===== src/rtl/lsu_pipe_mem.sv =====
// Load/store unit between EXU and WBU: one bus transaction per memory instruction,
// lane steering and load extension. Define LSU_MISALIGN_TRAP_EN to trap misaligned accesses.
module lsu_pipe_mem #(
    parameter int XLEN = 64,
    parameter int AW   = 32,
    parameter int RFAW = 5
) (
    input  logic              clk,
    input  logic              rst,
    input  logic              in_valid,
    output logic              in_ready,
    input  logic              in_load,
    input  logic              in_store,
    input  logic [1:0]        in_size,
    input  logic              in_unsigned,
    input  logic [XLEN-1:0]   in_addr,
    input  logic [XLEN-1:0]   in_wdata,
    input  logic [XLEN-1:0]   in_pass,
    input  logic [RFAW-1:0]   in_rd,
    input  logic              in_rf_we,
    output logic              out_valid,
    input  logic              out_ready,
    output logic [RFAW-1:0]   out_rd,
    output logic              out_rf_we,
    output logic [XLEN-1:0]   out_wdata,
    output logic              out_misalign,
    output logic              mem_req_valid,
    input  logic              mem_req_ready,
    output logic              mem_req_we,
    output logic [AW-1:0]     mem_req_addr,
    output logic [XLEN-1:0]   mem_req_wdata,
    output logic [XLEN/8-1:0] mem_req_wmask,
    input  logic              mem_resp_valid,
    input  logic [XLEN-1:0]   mem_resp_rdata
);
    localparam int NB   = XLEN / 8;
    localparam int OFFW = $clog2(NB);

    // Handshakes: a transfer happens on a rising edge where valid & ready are both 1;
    // a producer holding valid keeps its payload stable until that edge.
    typedef enum logic [1:0] {IDLE, REQ, RESP, OUT} state_t;
    state_t state, state_next;

    logic              load_q, store_q, uns_q, rf_we_q;
    logic [1:0]        size_q;
    logic [XLEN-1:0]   addr_q, wdata_q, out_wdata_q;
    logic [RFAW-1:0]   out_rd_q;
    logic              out_rf_we_q;
    logic              accept, mem_op_in, trap_in;
    logic [OFFW-1:0]   off;
    logic [1:0]        esz;
    logic [NB-1:0]     base_mask;
    logic [XLEN-1:0]   low_mask, shifted, load_ext;
    logic              sign;

    // A 32-bit datapath has no doubleword, so size 3 collapses to a word.
    function automatic logic [1:0] eff_size(input logic [1:0] s);
        if (XLEN == 32 && s == 2'd3) return 2'd2;
        return s;
    endfunction

`ifdef LSU_MISALIGN_TRAP_EN
    logic misalign_q;

    function automatic logic misaligned(input logic [OFFW-1:0] a, input logic [1:0] s);
        logic m;
        m = 1'b0;
        for (int i = 0; i < OFFW; i++)
            if (i < int'(eff_size(s)) && a[i]) m = 1'b1;
        return m;
    endfunction

    assign trap_in      = mem_op_in & misaligned(in_addr[OFFW-1:0], in_size);
    assign out_misalign = misalign_q;
`else
    assign trap_in      = 1'b0;
    assign out_misalign = 1'b0;
`endif

    assign mem_op_in = in_load | in_store;

    always_ff @(posedge clk or posedge rst) begin
        if (rst) state <= IDLE;
        else     state <= state_next;
    end

    always_comb begin
        state_next    = state;
        in_ready      = 1'b0;
        out_valid     = 1'b0;
        mem_req_valid = 1'b0;
        accept        = 1'b0;
        case (state)
            IDLE: in_ready = 1'b1;
            REQ: begin
                mem_req_valid = 1'b1;
                if (mem_req_ready) state_next = RESP;
            end
            RESP: if (mem_resp_valid) state_next = OUT;
            OUT: begin
                out_valid = 1'b1;
                in_ready  = out_ready;
                if (out_ready) state_next = IDLE;
            end
            default: state_next = IDLE;
        endcase
        accept = in_valid & in_ready;
        if (accept) begin
            if (mem_op_in && !trap_in) state_next = REQ;
            else                       state_next = OUT;
        end
    end

    // Lane steering from the latched address; bytes past the lane fall off the shift.
    always_comb begin
        off  = addr_q[OFFW-1:0];
        esz  = eff_size(size_q);
        base_mask = '0;
        for (int i = 0; i < NB; i++)
            base_mask[i] = (i < (1 << esz));
        low_mask = '0;
        for (int i = 0; i < XLEN; i++)
            low_mask[i] = (i < (8 << esz));
        shifted = mem_resp_rdata >> {off, 3'b000};
        case (esz)
            2'd0:    sign = shifted[7];
            2'd1:    sign = shifted[15];
            2'd2:    sign = shifted[31];
            default: sign = shifted[XLEN-1];
        endcase
        load_ext = (shifted & low_mask) | ((sign && !uns_q) ? ~low_mask : '0);
    end

    assign mem_req_we    = mem_req_valid & store_q;
    assign mem_req_addr  = mem_req_valid ? AW'(addr_q & ~XLEN'(NB - 1)) : '0;
    assign mem_req_wmask = mem_req_valid ? (base_mask << off) : '0;
    assign mem_req_wdata = mem_req_valid ? (wdata_q << {off, 3'b000}) : '0;

    always_ff @(posedge clk or posedge rst) begin
        if (rst) begin
            load_q      <= 1'b0;
            store_q     <= 1'b0;
            uns_q       <= 1'b0;
            rf_we_q     <= 1'b0;
            size_q      <= 2'd0;
            addr_q      <= '0;
            wdata_q     <= '0;
            out_rd_q    <= '0;
            out_rf_we_q <= 1'b0;
            out_wdata_q <= '0;
        end else if (accept) begin
            load_q   <= in_load & ~in_store;
            store_q  <= in_store;
            uns_q    <= in_unsigned;
            rf_we_q  <= in_rf_we;
            size_q   <= in_size;
            addr_q   <= in_addr;
            wdata_q  <= in_wdata;
            out_rd_q <= in_rd;
            if (!mem_op_in) begin
                out_wdata_q <= in_pass;
                out_rf_we_q <= in_rf_we;
            end else if (trap_in) begin
                out_wdata_q <= in_addr;
                out_rf_we_q <= 1'b0;
            end
        end else if (state == RESP && mem_resp_valid) begin
            out_wdata_q <= load_q ? load_ext : '0;
            out_rf_we_q <= load_q & rf_we_q;
        end
    end

`ifdef LSU_MISALIGN_TRAP_EN
    always_ff @(posedge clk or posedge rst) begin
        if (rst)         misalign_q <= 1'b0;
        else if (accept) misalign_q <= trap_in;
    end
`endif

    assign out_rd    = out_rd_q;
    assign out_rf_we = out_rf_we_q;
    assign out_wdata = out_wdata_q;
endmodule

===== config.mk =====
export PLATFORM = asap7
export DESIGN_NAME = lsu_pipe_mem
export DESIGN_NICKNAME = d
export VERILOG_FILES = /design/src/rtl/lsu_pipe_mem.sv
export SDC_FILE = /design/constraint.sdc
export NUM_CORES = 1
export LEC_CHECK = 0
export BUFFER_PORTS_ARGS = -buffer_cell BUFx4_ASAP7_75t_R
export CORE_UTILIZATION = 41
export CORNER = BC
export DETAILED_ROUTE_END_ITERATION = 8
export GPL_ROUTABILITY_DRIVEN = 1
export HOLD_SLACK_MARGIN = 3.0
export PLACE_DENSITY = 0.62
export SLEW_MARGIN = 10
export SYNTH_ARGS = -nofsm -noshare
export SYNTH_HDL_FRONTEND = slang
export SYNTH_SLANG_ARGS = --single-unit

===== constraint.sdc =====
# times in ps, capacitances in fF
create_clock -name clk -period 910 [get_ports clk]
set_clock_uncertainty 10 [all_clocks]
set_input_delay 227.5 -clock clk [delete_from_list [all_inputs] [get_ports clk]]
set_output_delay 227.5 -clock clk [all_outputs]
set_load 1 [all_outputs]

==> reports/metrics.yaml, run 1 <==
clock_network:
  cts_htree_levels: 4
  cts_tree: "built"
  clk_path_buf_depth: 2
  cts_setup_buffers: 0
  clkLatencyLatePin_ps: 63
  cts.sinks: 174
  clkSlewWorstSetupHoldPaths_ps: 12
  holdBufCountCts: 0
  cts-buffers-inserted: 17
  clock-root-buffer: "BUFx8"
  cts-resized-gates: 0
synth:
  avgSynthCellArea_um2: 0.127
  synth.most_common_cell: "DFFASRHQNx1"
  seq_area_frac_synth: 0.332
  synthCells: 1569
  synthDistinctLibCells: 40
  synth.top_cell.area_share: 0.332
  synthFlopType: "DFFASRHQNx1"
  async_flop_share: 1.00
  synth_warnings: 1
  netlist_area_um2: 199
  synth_top_cell_by_area: "DFFASRHQNx1"
  ys_ff_latch: 174
  synth.area.top_cells: "DFFASRHQNx1 (33%), OA21x2 (7.6%), OA211x2 (7.3%), NAND2x1 (6.4%), AND2x2 (5.6%)"
  synthTopCellsByCount: "DFFASRHQNx1 (174), OA21x2 (148), INVx1 (146)"
timing:
  hold_violations: 0
  final-max-slew-violation-count: 0
  worst_pin_slew_ps: 307
  post-route-min-period_ps: 679
  timing.slew.headroom: 0.0416
  grt_setup_unrepaired: "no"
  finalCritPeriodShare: 0.746
  finalSetupViolations: 0
  fmax_ghz: 1.47
  setup-tns-final_ps: 0
floorplanning:
  chipWidth_um: 24.0
  die_h_um: 24.0
  design.core.area_um2: 481
  placementRows: 81
  io_pins: 452
  start_util: 0.414
  dieArea_um2: 577
setup_path:
  ff2ff_setup_slack_ps: 448
  ff2ff_path_depth: 7
  slowest_delay_ps: 84
  worstReg2RegEnd: "out_wdata[35]"
  crit_end: "mem_req_wdata[52]"
  r2r_start: "addr_q[1]"
  crit_path_start_kind: "flip-flop"
  cp_cell_sequence: "BUFx6f -> INVx2 -> AND2x2 -> OA211x2 -> AO21x1 -> AO32x1 -> BUFx4"
  required_ps: 673
  cp-startpoint: "addr_q[1]"
  crit_fanout: 114
  end_kind: "output port"
  cp.arrival_ps: 441
  cp_slowest_cell: "INVx2"
  criticalPathCategory: "flip-flop to output port"
cells_and_area:
  drive_gt1_frac: 0.466
  fillers: 2663
  stdcell_count: 2211
  area_growth_pct: 26.4
  diodes: 0
  nets: 2309
placed_design:
  gp_routability_congestion: 0.600
  port_buffers: 415
  dpl.cell_count: 2178
  dp_hpwl_um: 4700
route:
  viasPerCell: 7.97
  drtIter0Drc: 538
  route.m3.wl_um: 3160
  first_pass_iters: 4
  routedWlPerCell_um: 2.97
  vias: 17600
  wl_m4_um: 765
  wl_m2_um: 2200
  finalWirelength_um: 6570
  drc: 0
  ant_nets: 0
pwr:
  seqPwrFrac: 0.232
  p_int_mw: 1.59
  power_switching_mw: 1.06
  sw_frac_of_total: 0.399
  pwr-share-clk: 0.129
  p_comb_frac: 0.639
  vdd_drop_max_uv: 3970
  leakage_nw: 142
  cellPowerDensity_mw_per_mm2: 10600
global_routing:
  grt_pass1_wl_um: 9520
  grt_use_total: 0.135
  grt_start_max_net_pins: 163
  gr-total-overflow: 0
  first_global_vias: 15700
run:
  drv_cap: 0
hold_path:
  holdCritPathClass: "flip-flop to flip-flop"
run_status:
  status: "finished clean"
cell usage in the layout, fill, tap and decap left out, types with 2 or more instances in the layout:
cell          count
AND2x2          127
AND3x1           40
AND4x1            8
AO21x1          100
AO221x1          55
AO222x2          12
AO22x1           27
AO31x2            9
AO32x1            6
AOI211x1         13
AOI21x1          30
AOI221x1         15
AOI22x1          12
BUFx16f          17
BUFx3             8
BUFx4           415
BUFx6f            4
BUFx8             2
CKINVDCx5p33      2
CKINVDCx6p67      4
CKINVDCx8         2
DFFASRHQNx1     174
INVx1           145
INVx2             3
INVx4             3
INVx5             4
NAND2x1         145
NOR2x1           42
OA211x2         124
OA21x2          148
OA31x2            2
OAI21x1           8
OR2x2            61
OR3x1            94
TIEHIx1         174
TIELOx1           4
cell families after synthesis:
kind of cell | after synthesis | synth area share
AO/OA/AOI/OAI | 566 | 0.340
buffers and inverters | 306 | 0.0971
flip-flops | 174 | 0.332
other | 2 | 0.000440
AND/OR/NAND/NOR | 521 | 0.231
final cells by class:
cell class | instances | area (um^2) | area share
sequential | 174 | 66.0 | 0.263
clock buffer | 18 | 5.48 | 0.0218
timing repair buffer | 428 | 44.0 | 0.175
clock inverter | 14 | 3.27 | 0.0130
multi-input combinational | 1087 | 113 | 0.451
tap | 162 | 4.72 | 0.0188
tie | 178 | 7.79 | 0.0310
inverter | 150 | 6.68 | 0.0266
flip-flops by register name (all words and copies together) (netlist names):
register	flops
out_rd	5
out_rf_we	1
store_q	1
state	2
load_q	1
esz	2
out_wdata	64
uns_q	1
addr_q	32
wdata_q	64
rf_we_q	1
critical path, delay by kind of cell, from the launching register on:
kind            cells  cell delay [ps]
buf+inv             3              143
compound gates      3               91
simple gates        1               74
flops               1               42
stage by stage:
stage	total power, mW	cell area (um^2)	util	hold WS, ps	worst slack [ps]
3_3_place_gp	2.29	242	0.504	28.5	296
4_1_cts	2.64	251	0.522	28.8	224
6_report	2.65	251	0.523	28.6	231
2_1_floorplan	1.93	206	-	27.2	345
3_5_place_dp	2.30	242	0.504	28.6	293
5_1_grt	2.74	251	0.523	29.6	214
how the worst min path moves through the flow:
stage,startpoint,to,depth (start not counted)
after global routing,out_wdata[19],out_wdata[19],1
after detailed placement,out_wdata[17],out_wdata[17],1
after CTS,out_wdata[17],out_wdata[17],1
after global placement,out_wdata[8],out_wdata[8],1
final,out_wdata[20],out_wdata[20],1
after floorplan,out_wdata[16],out_wdata[16],1
per-layer routing:
layer,up-vias,track usage,share of wire
M1,6267,-,-
M2,9730,0.276,0.33
M3,1301,0.266,0.48
M4,312,0.0591,0.12
M5,4,0.0632,0.067
M6,0,0,0
M7,-,0,0
power groups by stage:
stage / registers [mW] / logic, mW / clock network [mW]
finish: 0.616 / 1.70 / 0.341
global placement: 0.622 / 1.67 / 0
global route: 0.624 / 1.76 / 0.355
detailed placement: 0.623 / 1.67 / 0
CTS: 0.617 / 1.68 / 0.345
floorplan: 0.605 / 1.33 / 0
(Power assumes the default switching activity.)
==> inputs of run 2 (changes only) <==
clock period = 670 ps   (was 910 ps; I/O delays follow)
==> reports/metrics.yaml, run 2 (synthesis results as in run 1) <==
run_status:
  status: "finished clean"
timing:
  hold_violations: 0  # unchanged
  final-max-slew-violation-count: 0  # unchanged
  post-route-min-period_ps: 555
  fin_hold_ws_ps: 28.7  # +0.146 ps
  worst_pin_slew_ps: 260  # -46.2 ps
  finalSetupViolations: 0  # unchanged
  finalCritPeriodShare: 0.828
  timing.slew.headroom: 0.186  # +0.144
  fmax_ghz: 1.80
  setup-tns-final_ps: 0  # unchanged
  grt_setup_unrepaired: "no"
  setup_slack_ps: 115  # -116 ps
hold_path:
  hold_path_end: "out_wdata[8]"
  holdCritPathClass: "flip-flop to flip-flop"
  hold_start: "out_wdata[8]"
  whs_path_depth: 1  # unchanged
pwr:
  power_switching_mw: 1.42  # +34%
  seqPwrFrac: 0.236  # +0.004
  pwr-share-clk: 0.128  # about the same
  p_comb_frac: 0.636  # -0.003
  vdd_drop_max_uv: 5710  # +44%
  p_int_mw: 2.17  # +36%
  power.total_mw: 3.58  # +35%
  leakage_nw: 143  # +0.43%
  cellPowerDensity_mw_per_mm2: 14300  # +35%
  sw_frac_of_total: 0.395  # -0.00351
setup_path:
  slowest_delay_ps: 58  # -26 ps
  crit_path_start_kind: "flip-flop"
  required_ps: 493  # -180 ps
  ff2ff_setup_slack_ps: 277  # -170 ps
  path_buf_inv: 2  # -1
  cp_cell_sequence: "INVx2 -> AND2x2 -> OA211x2 -> AO21x1 -> AO32x1 -> BUFx4"
  ff2ff_path_depth: 8  # +1
  criticalPathCategory: "flip-flop to output port"
  cp_slowest_cell: "AND2x2"
  r2r_start: "addr_q[0]"
  end_kind: "output port"
  cp.arrival_ps: 377  # -64 ps
  crit_fanout: 53  # -54%
  worstReg2RegEnd: "out_wdata[3]"
  cp_top_family: "compound AO/OA/AOI/OAI gates"
global_routing:
  grt_start_max_net_pins: 161  # -1.2%
  gr-total-overflow: 0  # unchanged
  grt_pass1_wl_um: 9440  # -0.88%
  first_global_vias: 15600  # -0.64%
  grt_use_total: 0.134  # -0.00111
route:
  routedWlPerCell_um: 2.94  # -1.1%
  ant_nets: 0  # unchanged
  first_pass_iters: 6  # +2
  drc: 0  # unchanged
  viasPerCell: 7.89  # -0.94%
  finalWirelength_um: 6500  # -0.97%
  vias: 17500  # -0.81%
  drtIter0Drc: 418  # -22%
clock_network:
  holdBufCountCts: 0  # unchanged
  cts-buffers-inserted: 17  # unchanged
  clkLatencyLatePin_ps: 72  # +9 ps
  cts-resized-gates: 0  # unchanged
  cts_htree_levels: 4  # unchanged
  clock-root-buffer: "BUFx8"
  cts_tree: "built"
  cts_setup_buffers: 0  # unchanged
  clk_path_buf_depth: 2  # unchanged
  cts.sinks: 174  # unchanged
  clkSlewWorstSetupHoldPaths_ps: 12  # about the same
cells_and_area:
  area_growth_pct: 26.2
  drive_gt1_frac: 0.466  # +0.000781
  stdcell_count: 2214  # +0.14%
  diodes: 0  # unchanged
  final_common_cell: "BUFx4"
  final_cell_mix: "BUFx4 (415), DFFASRHQNx1 (174), TIEHIx1 (174)"
  nets: 2313  # +0.17%
run:
  drv_cap: 0  # unchanged
floorplanning:
  start_util: 0.414  # unchanged
  chipWidth_um: 24.0  # unchanged
  die_h_um: 24.0  # unchanged
  placementRows: 81  # unchanged
  dieArea_um2: 577  # unchanged
  io_pins: 452  # unchanged
  design.core.area_um2: 481  # unchanged
placed_design:
  port_buffers: 415  # unchanged
  dpl.cell_count: 2182  # +0.18%
  post-place-ws_ps: 201  # -91.7 ps
  gp_routability_congestion: 0.588  # -2.0%
  dp_hpwl_um: 4660  # -0.88%
==> run 2: cell count changes in the layout (fill, tap and decap cells not counted) <==
cell and delta:
BUFx8 +1, INVx3 +1, CKINVDCx8 -2, BUFx6f +3, BUFx12 +1, CKINVDCx5p33 +1
CKINVDCx6p67 -3, BUFx3 +1
==> run 2: metal layers <==
| metal | vias up | wire (um) | GRT usage |
|---|---|---|---|
| M6 | 0 | 1 | 0.000212 |
| M1 | 6274 | - | - |
| M2 | 9700 | 2220 | 0.275 |
| M3 | 1202 | 3150 | 0.265 |
| M7 | - | 0 | 0 |
| M5 | 2 | 401 | 0.0559 |
| M4 | 294 | 728 | 0.0622 |
==> run 2: worst max-delay path by stage <==
stage              start                 to  slack [ps]  cells after the start
2_1_floorplan        rst          addr_q[0]         165                      1
3_3_place_gp   addr_q[1]  mem_req_wdata[48]         203                      6
3_5_place_dp   addr_q[1]  mem_req_wdata[48]         201                      6
4_1_cts        addr_q[1]  mem_req_wdata[48]         132                      6
5_1_grt        addr_q[1]  mem_req_wdata[51]         109                      6
6_report       addr_q[1]  mem_req_wdata[51]         115                      6
==> run 2: final cells by class <==
| cell class | count | area, um^2 |
|---|---|---|
| clock buffers | 20 | 5.89 |
| clock inverters | 11 | 1.97 |
| fillers | 2620 | 230 |
| inverters | 150 | 6.68 |
| multi-input cells | 1087 | 113 |
| flip-flops and latches | 174 | 66.0 |
| well taps | 162 | 4.72 |
| tie cells | 178 | 7.79 |
| repair buffers | 432 | 44.5 |
==> run 2: metrics by stage <==
| stage | util | cell area [um^2] |
|---|---|---|
| 2_1_floorplan | - | 206 |
| 3_3_place_gp | 0.505 | 243 |
| 3_5_place_dp | 0.505 | 243 |
| 4_1_cts | 0.521 | 251 |
| 5_1_grt | 0.522 | 251 |
| 6_report | 0.522 | 251 |
==> run 2: power groups by stage <==
stage,clock (mW),combinational [mW],sequential [mW]
2_1_floorplan,0,1.80,0.822
3_3_place_gp,0,2.24,0.853
3_5_place_dp,0,2.25,0.855
4_1_cts,0.463,2.26,0.847
5_1_grt,0.478,2.37,0.858
6_report,0.460,2.28,0.846
==> run 2: worst register-to-register path: stages (launching register included) <==
cell,delay (ps)
DFFASRHQNx1,48
BUFx6f,50
BUFx3,80
NAND2x1,89
OA211x2,28
AOI21x1,11
AO222x2,36
AO221x1,21
OA21x2,13
